==> config.mk <==
export PLATFORM = ihp-sg13g2
export DESIGN_NAME = serial_adder
export DESIGN_NICKNAME = d
export VERILOG_FILES = /design/src/rtl/serial_adder_pkg.sv /design/src/rtl/fa_cell.sv /design/src/rtl/serial_adder.sv
export SDC_FILE = /design/constraint.sdc
export NUM_CORES = 1
export LEC_CHECK = 0
export BUFFER_PORTS_ARGS = -buffer_cell sg13g2_buf_2
export CAP_MARGIN = 20
export CORE_AREA = 22 22 92 95
export CTS_CLUSTER_DIAMETER = 80
export DETAILED_ROUTE_END_ITERATION = 16
export DIE_AREA = 0 0 114 117
export PLACE_DENSITY = 0.85
export SLEW_MARGIN = 25
export SYNTH_ARGS = -nofsm -noshare
export SYNTH_HDL_FRONTEND = slang
export SYNTH_SLANG_ARGS = --single-unit
==> constraint.sdc <==
create_clock -name clk -period 1.6 [get_ports clk]
set_clock_uncertainty 0.05 [all_clocks]
set_input_delay 0.16 -clock clk [delete_from_list [all_inputs] [get_ports clk]]
set_output_delay 0.16 -clock clk [all_outputs]
set_load 0.02 [all_outputs]
==> src/rtl/serial_adder_pkg.sv <==
// -----------------------------------------------------------------------------
// serial_adder_pkg
//   Shared definitions for the bit-serial adder: the controller state type and
//   the width of its encoding.
// -----------------------------------------------------------------------------
package serial_adder_pkg;

    // Width of the FSM state encoding (three states fit in two bits).
    localparam int unsigned STATE_W = 2;

    // IDLE : waiting for operands, in_ready high
    // RUN  : one sum bit produced per clock, LSB first
    // DONE : result held on sum/cout until out_ready
    typedef enum logic [STATE_W-1:0] {
        IDLE = 2'd0,
        RUN  = 2'd1,
        DONE = 2'd2
    } state_t;

endpackage : serial_adder_pkg

==> src/rtl/fa_cell.sv <==
// -----------------------------------------------------------------------------
// fa_cell
//   Single combinational full-adder cell.
//   Ports:
//     a, b  : operand bits
//     ci    : carry in
//     s     : sum bit   (a ^ b ^ ci)
//     co    : carry out (majority of a, b, ci)
// -----------------------------------------------------------------------------
module fa_cell (
    input  logic a,
    input  logic b,
    input  logic ci,
    output logic s,
    output logic co
);

    always_comb begin
        s  = a ^ b ^ ci;
        co = (a & b) | (a & ci) | (b & ci);
    end

endmodule : fa_cell

==> src/rtl/serial_adder.sv <==
// -----------------------------------------------------------------------------
// serial_adder
//   Bit-serial adder: {cout, sum} = a + b + cin computed LSB-first, one bit per
//   clock, through one full-adder cell and a registered carry.
//   Ports:
//     clk, rst    : rising-edge clock, asynchronous active-high reset
//     in_valid    : operand set presented
//     in_ready    : block can accept operands (IDLE and not in reset)
//     a, b, cin   : operands and carry-in, captured on acceptance
//     out_valid   : result available (DONE)
//     out_ready   : downstream accepts result
//     sum, cout   : result, driven only while out_valid, zero otherwise
//     busy        : high in RUN or DONE
// -----------------------------------------------------------------------------
module serial_adder
    import serial_adder_pkg::*;
#(
    parameter int WIDTH = 8
) (
    input  logic             clk,
    input  logic             rst,
    input  logic             in_valid,
    output logic             in_ready,
    input  logic [WIDTH-1:0] a,
    input  logic [WIDTH-1:0] b,
    input  logic             cin,
    output logic             out_valid,
    input  logic             out_ready,
    output logic [WIDTH-1:0] sum,
    output logic             cout,
    output logic             busy
);

    localparam int CNT_W = (WIDTH > 1) ? $clog2(WIDTH) : 1;
    localparam logic [CNT_W-1:0] LAST_BIT = CNT_W'(WIDTH - 1);

    state_t             state_q,  state_d;
    logic [WIDTH-1:0]   a_sr_q,   a_sr_d;
    logic [WIDTH-1:0]   b_sr_q,   b_sr_d;
    logic [WIDTH-1:0]   sum_sr_q, sum_sr_d;
    logic               carry_q,  carry_d;
    logic [CNT_W-1:0]   cnt_q,    cnt_d;

    logic               fa_s;
    logic               fa_co;

    fa_cell u_fa (
        .a  (a_sr_q[0]),
        .b  (b_sr_q[0]),
        .ci (carry_q),
        .s  (fa_s),
        .co (fa_co)
    );

    // Next-state and datapath update
    always_comb begin
        state_d  = state_q;
        a_sr_d   = a_sr_q;
        b_sr_d   = b_sr_q;
        sum_sr_d = sum_sr_q;
        carry_d  = carry_q;
        cnt_d    = cnt_q;

        case (state_q)
            IDLE: begin
                if (in_valid) begin
                    a_sr_d   = a;
                    b_sr_d   = b;
                    sum_sr_d = '0;
                    carry_d  = cin;
                    cnt_d    = '0;
                    state_d  = RUN;
                end
            end

            RUN: begin
                a_sr_d   = a_sr_q >> 1;
                b_sr_d   = b_sr_q >> 1;
                // New bit enters at the MSB; after WIDTH shifts the first
                // (LSB) result bit has arrived at position 0.
                sum_sr_d = {fa_s, sum_sr_q[WIDTH-1:1]};
                carry_d  = fa_co;
                // Counter parks at the last index instead of incrementing
                // past it, so it never wraps inside an operation.
                if (cnt_q == LAST_BIT) begin
                    state_d = DONE;
                end else begin
                    cnt_d = cnt_q + 1'b1;
                end
            end

            DONE: begin
                if (out_ready) begin
                    state_d = IDLE;
                end
            end

            default: begin
                state_d = IDLE;
            end
        endcase
    end

    always_ff @(posedge clk or posedge rst) begin
        if (rst) begin
            state_q  <= IDLE;
            a_sr_q   <= '0;
            b_sr_q   <= '0;
            sum_sr_q <= '0;
            carry_q  <= 1'b0;
            cnt_q    <= '0;
        end else begin
            state_q  <= state_d;
            a_sr_q   <= a_sr_d;
            b_sr_q   <= b_sr_d;
            sum_sr_q <= sum_sr_d;
            carry_q  <= carry_d;
            cnt_q    <= cnt_d;
        end
    end

    // Outputs. in_ready is gated by rst so it reads 0 while reset is held.
    // sum/cout are masked outside DONE so no partial result is ever visible.
    always_comb begin
        in_ready  = (state_q == IDLE) && !rst;
        out_valid = (state_q == DONE);
        busy      = (state_q != IDLE);
        sum       = out_valid ? sum_sr_q : '0;
        cout      = out_valid & carry_q;
    end

endmodule : serial_adder

Word level (Yosys, flattened, before mapping)
Index checks and enable logic that the tools add are counted.
{"block": "word_totals", "reg_bits": 30, "output_inout_bits": 12, "in_bits": 21, "wordCells": 46}
{"block": "op_classes", "n_bitwise": 8, "reduce_logical": 8, "eq_ne": 7, "n_mux": 16, "add_sub_neg": 1}
{"op": "$pmux W8 S2", "n": 3}
{"op": "$mux W8", "n": 4}
{"op": "$mux W2", "n": 3}
{"op": "$mux W3", "n": 2}
{"op": "$ne A2 B2 Y1 const B", "n": 3}
{"op": "$pmux W2 S3", "n": 1}
{"op": "$pmux W3 S2", "n": 1}
{"op": "$reduce_and A3 Y1", "n": 2}
{"op": "$and A1 B1 Y1", "n": 4}
{"op": "$reduce_bool A2 Y1", "n": 2}
{"op": "$add A3 B1 Y3 const B", "n": 1}
{"op": "$eq A3 B3 Y1 const B", "n": 1}
{"op": "$eq A2 B1 Y1 const B", "n": 1}
{"op": "$eq A2 B2 Y1 const B", "n": 1}
{"op": "$logic_not A2 Y1", "n": 1}
{"op": "$ne A2 B1 Y1 const B", "n": 1}
{"op": "$or A1 B1 Y1", "n": 2}
{"op": "$pmux W1 S2", "n": 1}
{"op": "$reduce_and A2 Y1", "n": 1}
{"op": "$xor A1 B1 Y1", "n": 2}
{"op": "$logic_and A1 B1 Y1", "n": 1}
{"op": "$logic_not A1 Y1", "n": 1}
{"op": "$mux W1", "n": 1}

Logic depth before layout (Yosys ltp)
Gate-level depths: netlist of run 1.
{"block": "logic_depth", "depth_word": 4, "depth_mapped": 5, "ltp_nobuf": 3}

Hierarchy
Synthesis of run 1 repeated with hierarchy kept, for this count alone.
{"block": "hier_totals", "cells_unflattened": 168, "hier_area_um2": 2857.1}
{"mod": "serial_adder", "seq_area_each_um2": 1469.7, "instances": 1, "cells_each": 163, "area_per_inst_um2": 2804.5}
{"mod": "fa_cell", "seq_area_each_um2": 0.0, "instances": 1, "cells_each": 5, "area_per_inst_um2": 52.6}

Worst setup path before layout of run 1
Ideal clock, no wire load.
{"block": "synth_timing", "path_kind": "register to output", "start": "register state_q[0]", "end": "output in_ready", "required_ns": 1.390, "n_path_buf": 1, "path_slack_ns": 0.699, "path_stages_with_launch": 5, "t_arrival_ns": 0.691, "cell_sequence": "dfrbpq_1 buf_2 inv_1 nand2_1 nor2_1"}
{"block": "synth_via", "elab_chain_len": 2}
{"element": "from (decl)", "line": "serial_adder.sv:37", "source": "state_t state_q, state_d;"}
{"element": "from (signal assigned)", "line": "serial_adder.sv:113", "source": "state_q <= state_d;"}
{"element": "$logic_not A2 Y1", "line": "serial_adder.sv:125", "source": "in_ready = (state_q == IDLE) && !rst;"}
{"element": "$logic_and A1 B1 Y1", "line": "serial_adder.sv:125"}
{"element": "to (decl)", "line": "serial_adder.sv:23", "source": "output logic in_ready,"}
No other way between the ends.

Worst setup path after layout of run 1
{"block": "layout_timing", "start": "register state_q[1]", "end": "output sum[6]"}
{"block": "layout_via", "elab_chain_len": 2}
{"element": "$eq A2 B2 Y1", "line": "serial_adder.sv:126", "source": "out_valid = (state_q == DONE);"}
{"element": "$mux W8", "line": "serial_adder.sv:128", "source": "sum = out_valid ? sum_sr_q : '0;"}
{"element": "to (decl)", "line": "serial_adder.sv:29", "source": "output logic [WIDTH-1:0] sum,"}
No other way between the ends.

==> metrics.txt, run 1 <==
# TYPE chip_impl_metric gauge
chip_impl_info{name="status",value="complete, no violations"} 1
chip_impl_metric{name="timing.reg2reg.worst_path_depth",unit=""} 5
chip_impl_metric{name="totalNegativeSetupSlack",unit="ns"} 0
chip_impl_metric{name="path_depth",unit=""} 4
chip_impl_info{name="main_combinational_cell_family_by_area_after_synthesis",value="multiplexers"} 1
chip_impl_info{name="tritoncts",value="built"} 1
chip_impl_metric{name="ys.warnings.count",unit=""} 1
chip_impl_metric{name="cellLeakagePower",unit="nW"} 136
chip_impl_info{name="crit_slowest_cell",value="sg13g2_dfrbpq_1"} 1
chip_impl_metric{name="netlist_instances",unit=""} 136
chip_impl_metric{name="wl",unit="um"} 4820
chip_impl_metric{name="dieHeight",unit="um"} 117
chip_impl_info{name="start_kind",value="flip-flop"} 1
chip_impl_metric{name="netlist.area_leader.share",unit="%"} 52.7
chip_impl_info{name="hold_path.startpoint",value="out_ready"} 1
chip_impl_metric{name="multi_input_comb_area",unit="sq um"} 1150
chip_impl_metric{name="antenna_found_initial",unit=""} 0
chip_impl_metric{name="num_vias",unit=""} 1074
chip_impl_metric{name="post_synth_mux_area_share",unit="%"} 18.2
chip_impl_metric{name="io-pin-count",unit=""} 33
chip_impl_metric{name="worst_slew_pin_slew",unit="ns"} 0.230
chip_impl_info{name="post-synth-top-count-cell",value="sg13g2_dfrbpq_1"} 1
chip_impl_metric{name="drt-pass1-iter-count",unit=""} 4
chip_impl_metric{name="finalSetupViolations",unit=""} 0
chip_impl_metric{name="flow.area_growth_from_synthesis",unit="%"} 13.7
chip_impl_metric{name="worst-endpoint-arrival",unit="ns"} 1.07
chip_impl_info{name="worstReg2RegStart",value="state_q[1]"} 1
chip_impl_metric{name="clkSlewWorstSetupHoldPaths",unit="ns"} 0.03
chip_impl_metric{name="synth_xor_area_share",unit="%"} 1.04
chip_impl_metric{name="remaining_drc_errors",unit=""} 0
chip_impl_metric{name="achievable_freq",unit="GHz"} 0.781
chip_impl_metric{name="max_cap_violations",unit=""} 0
chip_impl_metric{name="yosysUniqueCellTypes",unit=""} 25
chip_impl_info{name="clock-root-buffer",value="sg13g2_buf_4"} 1
chip_impl_metric{name="num_rows",unit=""} 19
chip_impl_metric{name="critPathBufInv",unit=""} 2
chip_impl_metric{name="via_density",unit=""} 5.84
chip_impl_metric{name="grt_first_pass_wirelength",unit="um"} 7370
chip_impl_info{name="min_path_type",value="input port to flip-flop"} 1
chip_impl_metric{name="max-clock-path-buffers",unit=""} 2
chip_impl_metric{name="hpwlAfterDp",unit="um"} 3660
chip_impl_metric{name="drt_first_iter_violations",unit=""} 59
chip_impl_info{name="setup.worst_path.start",value="state_q[1]"} 1
chip_impl_metric{name="cts_hold_repair.buffers",unit=""} 0
chip_impl_metric{name="detail_route.wl_per_cell",unit="um"} 26.2
chip_impl_metric{name="slew-limit-headroom",unit="%"} 90.8
chip_impl_metric{name="fraction_of_the_mapped_netlist_area_in_simple_logic_gates",unit="%"} 12.8
chip_impl_metric{name="postCtsResizedCells",unit=""} 0
chip_impl_metric{name="cp.required",unit="ns"} 1.39
chip_impl_metric{name="insertion_delay",unit="ns"} 0.21
chip_impl_metric{name="grt_overflow",unit=""} 0
chip_impl_metric{name="ir_drop",unit="mV"} 9.93
chip_impl_info{name="criticalPathCategory",value="flip-flop to output port"} 1
chip_impl_metric{name="mappedNetlistArea",unit="sq um"} 2790
chip_impl_metric{name="metal3_wirelength",unit="um"} 1840
chip_impl_metric{name="track_usage",unit="%"} 5.33
chip_impl_metric{name="fillers",unit=""} 238
chip_impl_metric{name="io_buffer_count",unit=""} 32
chip_impl_metric{name="layout_min_cycle_time",unit="ns"} 1.28
chip_impl_metric{name="antenna_cells",unit=""} 0
chip_impl_metric{name="ys_seq_elements",unit=""} 30
chip_impl_metric{name="numCtsBuffers",unit=""} 9
chip_impl_metric{name="ant_nets",unit=""} 0
chip_impl_info{name="synth_top_flop_cell",value="sg13g2_dfrbpq_1"} 1
chip_impl_info{name="synthDominantAreaCellType",value="sg13g2_dfrbpq_1"} 1
chip_impl_metric{name="timing.critical_path.slowest_cell_delay",unit="ns"} 0.24
chip_impl_metric{name="whs_path_depth",unit=""} 2
chip_impl_metric{name="globalplace.congestion",unit=""} 0.505
chip_impl_metric{name="h-tree-depth",unit=""} 3
chip_impl_metric{name="fraction_of_the_mapped_netlist_area_in_compound_gates",unit="%"} 9.11
chip_impl_info{name="timing.critical_path.cells",value="nor2b_1 > buf_1 > and2_1 > buf_2"} 1
chip_impl_info{name="cp_top_family",value="simple AND/OR/NAND/NOR gates"} 1
chip_impl_metric{name="fp.coreArea",unit="sq um"} 5000
chip_impl_metric{name="final_layout_size_suffix_gt1_share",unit="%"} 23.4
chip_impl_metric{name="timing.reg2reg.setup_slack",unit="ns"} 0.36
chip_impl_metric{name="wl_on_metal2",unit="um"} 2860
chip_impl_info{name="post_synth_most_frequent_cells",value="sg13g2_dfrbpq_1, sg13g2_mux2_1, sg13g2_and2_1"} 1
chip_impl_metric{name="yosysSeqAreaShare",unit="%"} 52.7
chip_impl_metric{name="initial_core_util",unit="%"} 55.8
chip_impl_info{name="grt_setup_unrepaired",value="false"} 1
chip_impl_info{name="ys_top_cells_by_area",value="sg13g2_dfrbpq_1, sg13g2_mux2_1, sg13g2_and2_1"} 1
chip_impl_metric{name="syn_avg_cell_area",unit="sq um"} 20.5
chip_impl_metric{name="tapcell.inserted",unit=""} 0
chip_impl_metric{name="hold_viol_final",unit=""} 0
chip_impl_metric{name="finalNetCount",unit=""} 205
chip_impl_metric{name="die_width",unit="um"} 114
chip_impl_info{name="dr.max_layer_used",value="Metal4"} 1
chip_impl_metric{name="grt_max_degree",unit=""} 9
chip_impl_metric{name="powerDensity",unit="nW/um^2"} 952
chip_impl_metric{name="setup_buffers_after_cts",unit=""} 0
chip_impl_metric{name="post-route-period-util",unit="%"} 80.0
chip_impl_metric{name="detailroute.wirelength.metal4",unit="um"} 107
chip_impl_metric{name="sinks_on_the_clock_net",unit=""} 30
chip_impl_metric{name="placed_inst_area",unit="sq um"} 3030
chip_impl_info{name="worstSetupEndpointType",value="output port"} 1
chip_impl_metric{name="vias_in_the_first_global_route",unit=""} 1150
chip_impl_metric{name="design.die.area",unit="sq um"} 13300
chip_impl_metric{name="finalInstanceArea",unit="sq um"} 3170
chip_impl_metric{name="critical_path.max_fanout",unit=""} 8
chip_impl_metric{name="sequential_cell_area_in_the_final_layout",unit="sq um"} 1470
chip_impl_metric{name="drv_fanout",unit=""} 0
chip_impl_metric{name="postSynthNetCount",unit=""} 157
chip_impl_metric{name="report.final.slew_viol_count",unit=""} 0
==> logic make-up after synthesis <==
| logic type | after synthesis |
|---|---|
| multiplexers | 28 |
| buffers and inverters | 13 |
| AND/OR/NAND/NOR | 39 |
| AO/OA/AOI/OAI | 24 |
| XOR/XNOR | 2 |
| flip-flops | 30 |
==> registers in the layout, indices dropped and copies added, names as in the netlist <==
name	flops
b_sr_q	8
state_q	2
cnt_q	3
carry_q	1
a_sr_q	8
sum_sr_q	8
==> path summary, 6_finish.rpt <==
check / to
setup / recovery: sum[6]
hold / removal: state_q[1]
setup reg to reg: a_sr_q[5]
hold reg to reg: sum_sr_q[7]
max in group asynchronous: b_sr_q[4]
min in group asynchronous: a_sr_q[7]
==> metal layers <==
layer,global-route usage [%],vias to the layer above
Metal1,-,587
Metal4,0.143,0
Metal5,0,-
Metal3,7.27,18
Metal2,14.8,469
==> where the power goes <==
part           switching (W)  total (W)  internal, W
Sequential          0.000172    0.00167      0.00150
Clock               0.000168   0.000377     0.000209
Combinational       0.000397   0.000970     0.000572
==> worst reg2reg max path, stage by stage, from the launching register on <==
cell             delay [ns]
sg13g2_dfrbpq_1        0.24
sg13g2_buf_1           0.17
sg13g2_inv_1           0.10
sg13g2_o21ai_1         0.10
sg13g2_buf_1           0.25
sg13g2_mux2_1          0.22
==> area by class of cell <==
class / count / share of cell area [%]
multi-input cells: 93 / 36.2
repair buffers: 45 / 12.1
flip-flops and latches: 30 / 46.4
inverters: 5 / 0.859
clock inverters: 2 / 0.343
clock buffers: 9 / 4.12
==> metrics by stage <==
stage               total power, W  hold slack, ns  util, %  cells  setup slack [ns]
floorplan                  0.00255           0.191        -    136             0.664
global placement           0.00258           0.248     60.6    173             0.424
detailed placement         0.00264           0.258     60.6    173             0.356
CTS                        0.00303          0.0445     63.4    184             0.286
global route               0.00318          0.0338     63.4    184             0.220
finish                     0.00302          0.0530     63.4    184             0.320
==> cells in the final DEF, fill, tap and decap left out <==
master,n
sg13g2_mux2_1,28
sg13g2_a21o_1,9
sg13g2_a22oi_1,2
sg13g2_nor2_1,3
sg13g2_nand2_1,5
sg13g2_xor2_1,1
sg13g2_nand2b_2,1
sg13g2_inv_1,7
sg13g2_buf_1,13
sg13g2_nor2b_1,4
sg13g2_nor3_1,1
sg13g2_xnor2_1,1
sg13g2_nand4_1,3
sg13g2_nand2b_1,1
sg13g2_nor2b_2,1
sg13g2_o21ai_1,8
sg13g2_nor4_1,1
sg13g2_dfrbpq_1,30
sg13g2_nand3_1,2
sg13g2_and2_1,16
sg13g2_buf_4,9
sg13g2_a21oi_1,5
sg13g2_or2_1,1
sg13g2_buf_2,32
Power figures use the tool's default switching activity.
==> inputs of run 2 (changes only) <==
- CORE_AREA: 22 22 92 95 -> 22 22 99 102
- DIE_AREA: 0 0 114 117 -> 0 0 121 124
- PLACE_DENSITY: 0.85 -> 0.74
- clock period: 1.6 -> 1.13 ns (I/O delays scaled with it)
==> metrics.txt, run 2 (synthesis gave the netlist of run 1 again) <==
# TYPE chip_impl_metric gauge
chip_impl_metric{name="wl",unit="um"} 4740
chip_impl_metric{name="h-tree-depth",unit=""} 3
chip_impl_metric{name="clkSlewWorstSetupHoldPaths",unit="ns"} 0.04
chip_impl_metric{name="insertion_delay",unit="ns"} 0.22
chip_impl_metric{name="flow.area_growth_from_synthesis",unit="%"} 16.8
chip_impl_metric{name="detail_route.wl_per_cell",unit="um"} 25.3
chip_impl_metric{name="design.die.area",unit="sq um"} 15000
chip_impl_metric{name="antenna_cells",unit=""} 0
chip_impl_metric{name="drv_fanout",unit=""} 0
chip_impl_metric{name="slew-limit-headroom",unit="%"} 89.2
chip_impl_metric{name="achievable_freq",unit="GHz"} 0.949
chip_impl_metric{name="antenna_found_initial",unit=""} 0
chip_impl_metric{name="fp.coreArea",unit="sq um"} 5810
chip_impl_info{name="clock-root-buffer",value="sg13g2_buf_4"} 1
chip_impl_metric{name="fillers",unit=""} 319
chip_impl_metric{name="dieHeight",unit="um"} 124
chip_impl_metric{name="io-pin-count",unit=""} 33
chip_impl_info{name="final_cell_mix",value="sg13g2_buf_2, sg13g2_dfrbpq_1, sg13g2_mux2_1"} 1
chip_impl_metric{name="hold_viol_final",unit=""} 0
chip_impl_metric{name="drt_first_iter_violations",unit=""} 46
chip_impl_info{name="min_path_type",value="input port to flip-flop"} 1
chip_impl_metric{name="grt_max_degree",unit=""} 9
chip_impl_metric{name="worst-endpoint-arrival",unit="ns"} 0.89
chip_impl_info{name="tritoncts",value="built"} 1
chip_impl_metric{name="tapcell.inserted",unit=""} 0
chip_impl_info{name="dr.max_layer_used",value="Metal4"} 1
chip_impl_info{name="largest_registers",value="a_sr_q: 8 flops, b_sr_q: 8 flops, sum_sr_q: 8 flops"} 1
chip_impl_metric{name="critical_path.max_fanout",unit=""} 8
chip_impl_metric{name="num_vias",unit=""} 1079
chip_impl_metric{name="vias_in_the_first_global_route",unit=""} 1226
chip_impl_metric{name="grt_overflow",unit=""} 0
chip_impl_metric{name="layout_min_cycle_time",unit="ns"} 1.05
chip_impl_metric{name="via_density",unit=""} 5.77
chip_impl_metric{name="die_width",unit="um"} 121
chip_impl_info{name="grt_setup_unrepaired",value="false"} 1
chip_impl_metric{name="post-route-period-util",unit="%"} 93.3
chip_impl_info{name="start_kind",value="flip-flop"} 1
chip_impl_metric{name="hold-worst-slack",unit="ns"} 0.0595
chip_impl_metric{name="hpwlAfterDp",unit="um"} 3700
chip_impl_metric{name="globalplace.congestion",unit=""} 0.509
chip_impl_metric{name="max-clock-path-buffers",unit=""} 2
chip_impl_metric{name="totalNegativeSetupSlack",unit="ns"} 0
chip_impl_info{name="worstSetupEndpointType",value="output port"} 1
chip_impl_metric{name="io_buffer_count",unit=""} 32
chip_impl_info{name="status",value="complete, no violations"} 1
chip_impl_metric{name="finalNetCount",unit=""} 208
chip_impl_metric{name="initial_core_util",unit="%"} 48.0
chip_impl_metric{name="report.final.slew_viol_count",unit=""} 0
chip_impl_metric{name="remaining_drc_errors",unit=""} 0
chip_impl_info{name="final_common_cell",value="sg13g2_buf_2"} 1
chip_impl_metric{name="ir_drop",unit="mV"} 17.3
chip_impl_metric{name="worst_slew_pin_slew",unit="ns"} 0.271
chip_impl_metric{name="powerDensity",unit="nW/um^2"} 1340
chip_impl_metric{name="metal3_wirelength",unit="um"} 1940
chip_impl_metric{name="max_cap_violations",unit=""} 0
chip_impl_info{name="criticalPathCategory",value="flip-flop to output port"} 1
chip_impl_metric{name="grt_first_pass_wirelength",unit="um"} 7710
chip_impl_metric{name="num_rows",unit=""} 20
chip_impl_metric{name="finalSetupViolations",unit=""} 0
chip_impl_metric{name="cp.required",unit="ns"} 0.97
chip_impl_metric{name="detailroute.wirelength.metal4",unit="um"} 18
chip_impl_metric{name="track_usage",unit="%"} 4.75
chip_impl_metric{name="cellLeakagePower",unit="nW"} 180
chip_impl_metric{name="ant_nets",unit=""} 0
chip_impl_metric{name="sinks_on_the_clock_net",unit=""} 30
chip_impl_metric{name="numCtsBuffers",unit=""} 9
chip_impl_metric{name="wl_on_metal2",unit="um"} 2780
chip_impl_metric{name="final_layout_size_suffix_gt1_share",unit="%"} 28.9
chip_impl_metric{name="drt-pass1-iter-count",unit=""} 4
==> run 2: stage by stage <==
| step | instance area, sq um | utilization, % | std cells | setup WS, ns | power (W) |
|---|---|---|---|---|---|
| 2_1_floorplan | 2790 | - | 136 | 0.241 | 0.00361 |
| 3_3_place_gp | 3050 | 52.5 | 173 | 0.141 | 0.00370 |
| 3_5_place_dp | 3050 | 52.5 | 173 | 0.0781 | 0.00378 |
| 4_1_cts | 3250 | 55.9 | 187 | 0.0303 | 0.00438 |
| 5_1_grt | 3260 | 56.1 | 187 | 0.00954 | 0.00459 |
| 6_report | 3260 | 56.1 | 187 | 0.0762 | 0.00436 |
==> run 2: layer usage <==
| metal | global-route usage, % | up-vias |
|---|---|---|
| Metal1 | - | 594 |
| Metal2 | 12.8 | 478 |
| Metal3 | 6.85 | 7 |
| Metal4 | 0 | 0 |
| Metal5 | 0 | - |
==> run 2: cell type report <==
type,instances,area [sq um],area share (%)
Clock inverter,2,10.9,0.334
Inverter,5,29.0,0.892
Multi-Input combinational cell,93,1150,35.5
Sequential cell,30,1470,45.2
Clock buffer,9,131,4.01
Timing Repair Buffer,48,459,14.1
==> run 2: worst max-delay path: stages (launching register included) <==
cell	delay [ns]
sg13g2_dfrbpq_1	0.19
sg13g2_buf_2	0.11
sg13g2_nor2b_2	0.07
sg13g2_buf_4	0.12
sg13g2_and2_1	0.09
sg13g2_buf_2	0.10
==> run 2: what timing repair did <==
item	in CTS	in global routing
pin swaps	0	0
gates resized for setup	5	3
setup endpoints to repair	9	9
hold buffers	1	0
setup buffers	2	0
hold endpoints to repair	1	0
==> run 2: power by group <==
group / switching [W] / internal [W]
Combinational: 0.000582 / 0.000887
Sequential: 0.000227 / 0.00212
Clock: 0.000247 / 0.000295
==> run 2: worst paths after layout <==
kind / start / end / slack, ns / cells past startpoint
worst max-delay path: state_q[0] / sum[4] / 0.08 / 5
worst min-delay path: cin / carry_q / 0.06 / 3
worst max register to register: state_q[1] / a_sr_q[3] / 0.09 / 4
worst min register to register: b_sr_q[7] / b_sr_q[7] / 0.26 / 2
max in group asynchronous: rst / sum_sr_q[3] / 0.54 / 3
min in group asynchronous: rst / cnt_q[0] / 0.20 / 2
==> inputs of run 3 (changes only) <==
- CORE_AREA: 22 22 99 102 -> 20 20 97 100
- DIE_AREA: 0 0 121 124 -> 0 0 117 120
==> metrics.txt, run 3 (synthesis gave the netlist of run 1 again) <==
# TYPE chip_impl_metric gauge
chip_impl_info{name="status",value="complete, no violations"} 1
chip_impl_metric{name="grt_max_degree",unit=""} 9
chip_impl_metric{name="post-route-period-util",unit="%"} 91.1
chip_impl_metric{name="fillers",unit=""} 321
chip_impl_metric{name="drt-pass1-iter-count",unit=""} 4
chip_impl_metric{name="finalNetCount",unit=""} 209
chip_impl_info{name="clock-root-buffer",value="sg13g2_buf_4"} 1
chip_impl_metric{name="slew-limit-headroom",unit="%"} 90.6
chip_impl_info{name="timing.critical_path.cells",value="nor2b_2 > buf_2 > and2_1 > buf_2"} 1
chip_impl_metric{name="powerDensity",unit="nW/um^2"} 1330
chip_impl_metric{name="finalSetupViolations",unit=""} 0
chip_impl_info{name="worstSetupEndpointType",value="output port"} 1
chip_impl_metric{name="detail_route.wl_per_cell",unit="um"} 25.0
chip_impl_info{name="tritoncts",value="built"} 1
chip_impl_metric{name="cp.required",unit="ns"} 0.97
chip_impl_metric{name="fp.coreArea",unit="sq um"} 5810
chip_impl_metric{name="io_buffer_count",unit=""} 32
chip_impl_metric{name="timing.critical_path.slowest_cell_delay",unit="ns"} 0.21
chip_impl_info{name="timing.critical_path.mode_cell",value="sg13g2_buf_2"} 1
chip_impl_metric{name="num_vias",unit=""} 1090
chip_impl_metric{name="placed_inst_area",unit="sq um"} 3050
chip_impl_metric{name="cellLeakagePower",unit="nW"} 179
chip_impl_info{name="final_cell_mix",value="sg13g2_buf_2, sg13g2_mux2_1, sg13g2_dfrbpq_1"} 1
chip_impl_metric{name="numCtsBuffers",unit=""} 9
chip_impl_metric{name="wl",unit="um"} 4700
chip_impl_metric{name="layout_min_cycle_time",unit="ns"} 1.03
chip_impl_metric{name="final_layout_size_suffix_gt1_share",unit="%"} 26.6
chip_impl_metric{name="stdcell_count",unit=""} 188
chip_impl_metric{name="antenna_cells",unit=""} 0
chip_impl_info{name="largest_registers",value="a_sr_q: 8 flops, b_sr_q: 8 flops, sum_sr_q: 8 flops"} 1
chip_impl_metric{name="globalplace.congestion",unit=""} 0.505
chip_impl_info{name="grt_setup_unrepaired",value="false"} 1
chip_impl_metric{name="grt_first_pass_wirelength",unit="um"} 7330
chip_impl_metric{name="report.final.slew_viol_count",unit=""} 0
chip_impl_metric{name="totalNegativeSetupSlack",unit="ns"} 0
chip_impl_info{name="start_kind",value="flip-flop"} 1
chip_impl_metric{name="finalInstanceArea",unit="sq um"} 3230
chip_impl_info{name="min_path_type",value="input port to flip-flop"} 1
chip_impl_metric{name="remaining_drc_errors",unit=""} 0
chip_impl_metric{name="grt_overflow",unit=""} 0
chip_impl_metric{name="critical_path.max_fanout",unit=""} 8
chip_impl_metric{name="achievable_freq",unit="GHz"} 0.971
chip_impl_metric{name="h-tree-depth",unit=""} 3
chip_impl_metric{name="initial_core_util",unit="%"} 48.0
chip_impl_metric{name="insertion_delay",unit="ns"} 0.21
chip_impl_metric{name="via_density",unit=""} 5.80
chip_impl_metric{name="io-pin-count",unit=""} 33
chip_impl_metric{name="hpwlAfterDp",unit="um"} 3710
chip_impl_metric{name="worst-endpoint-arrival",unit="ns"} 0.87
chip_impl_info{name="crit_slowest_cell",value="sg13g2_dfrbpq_2"} 1
chip_impl_metric{name="ir_drop",unit="mV"} 5.81
chip_impl_metric{name="die_width",unit="um"} 117
chip_impl_metric{name="hold_viol_final",unit=""} 0
chip_impl_metric{name="dieHeight",unit="um"} 120
chip_impl_metric{name="tapcell.inserted",unit=""} 0
chip_impl_metric{name="num_rows",unit=""} 20
chip_impl_metric{name="flow.area_growth_from_synthesis",unit="%"} 15.8
chip_impl_metric{name="worst_slew_pin_slew",unit="ns"} 0.235
chip_impl_metric{name="track_usage",unit="%"} 4.85
chip_impl_metric{name="drt_first_iter_violations",unit=""} 49
chip_impl_info{name="criticalPathCategory",value="flip-flop to output port"} 1
chip_impl_info{name="final_common_cell",value="sg13g2_buf_2"} 1
chip_impl_metric{name="antenna_found_initial",unit=""} 0
chip_impl_metric{name="ant_nets",unit=""} 0
chip_impl_metric{name="vias_in_the_first_global_route",unit=""} 1152
chip_impl_metric{name="max_cap_violations",unit=""} 0
chip_impl_metric{name="design.die.area",unit="sq um"} 14000
chip_impl_metric{name="max-clock-path-buffers",unit=""} 2
chip_impl_metric{name="dp.cells",unit=""} 175
chip_impl_metric{name="clkSlewWorstSetupHoldPaths",unit="ns"} 0.04
chip_impl_metric{name="sinks_on_the_clock_net",unit=""} 30
chip_impl_metric{name="drv_fanout",unit=""} 0
[run 3: cell count changes in the layout (fill, tap and decap cells not counted)]
| cell | before | now |
|---|---|---|
| sg13g2_buf_1 | 8 | 12 |
| sg13g2_buf_4 | 12 | 10 |
| sg13g2_buf_8 | 1 | 0 |
| sg13g2_dfrbpq_1 | 29 | 28 |
| sg13g2_dfrbpq_2 | 1 | 2 |
| sg13g2_inv_1 | 6 | 7 |
| sg13g2_inv_2 | 1 | 0 |
| sg13g2_nand2_1 | 4 | 5 |
| sg13g2_nand2_2 | 1 | 0 |
[run 3: repair_timing]
action	in CTS	in global routing
gates resized for setup	1	4
hold buffers	1	0
endpoints found under the hold margin	1	0
endpoints found under the setup margin	7	10
setup buffers	1	0
gates cloned	0	0
[run 3: final cells by class]
cell class / instances / area (sq um) / area share [%]
Sequential cell: 30 / 1470 / 45.6
Multi-Input combinational cell: 93 / 1150 / 35.6
Timing Repair Buffer: 49 / 435 / 13.5
Clock buffer: 9 / 131 / 4.05
Inverter: 5 / 27.2 / 0.843
Clock inverter: 2 / 10.9 / 0.337
[run 3: path summary, 6_finish.rpt]
path                       slack (ns)        start  cells past startpoint          end
max                              0.10   state_q[1]                      4       sum[5]
max in group asynchronous        0.53          rst                      3    a_sr_q[1]
min in group asynchronous        0.20          rst                      2  sum_sr_q[7]
min reg2reg                      0.26  sum_sr_q[0]                      1  sum_sr_q[0]
max reg2reg                      0.14   state_q[1]                      5  sum_sr_q[1]
min                              0.06         b[7]                      3    b_sr_q[7]
[run 3: layer usage]
layer   vias up  routed length (um)  GRT usage (%)
Metal5        -                   0              0
Metal4        0                  45              0
Metal3        6                2010           6.98
Metal2      489                2640           13.3
Metal1      595                   -              -
[run 3: critical path, delay by kind of cell (launching register included)]
kind,cells,cell delay (ns)
AND/OR/NAND/NOR,2,0.22
buffers and inverters,2,0.22
flip-flops,1,0.21
[run 3: stage by stage]
step	hold slack (ns)	setup slack, ns	utilization, %	total power (W)
final	0.0637	0.100	55.6	0.00431
after global routing	0.0587	0.0120	55.6	0.00454
after CTS	0.0562	0.00663	55.4	0.00432
after detailed placement	0.214	0.114	52.5	0.00376
after global placement	0.206	0.163	52.5	0.00369
after floorplan	0.144	0.241	-	0.00361
[run 3: where the power goes]
part	switching (W)	internal [W]
clock network	0.000245	0.000296
registers	0.000228	0.00213
logic	0.000566	0.000846
total	0.00104	0.00327
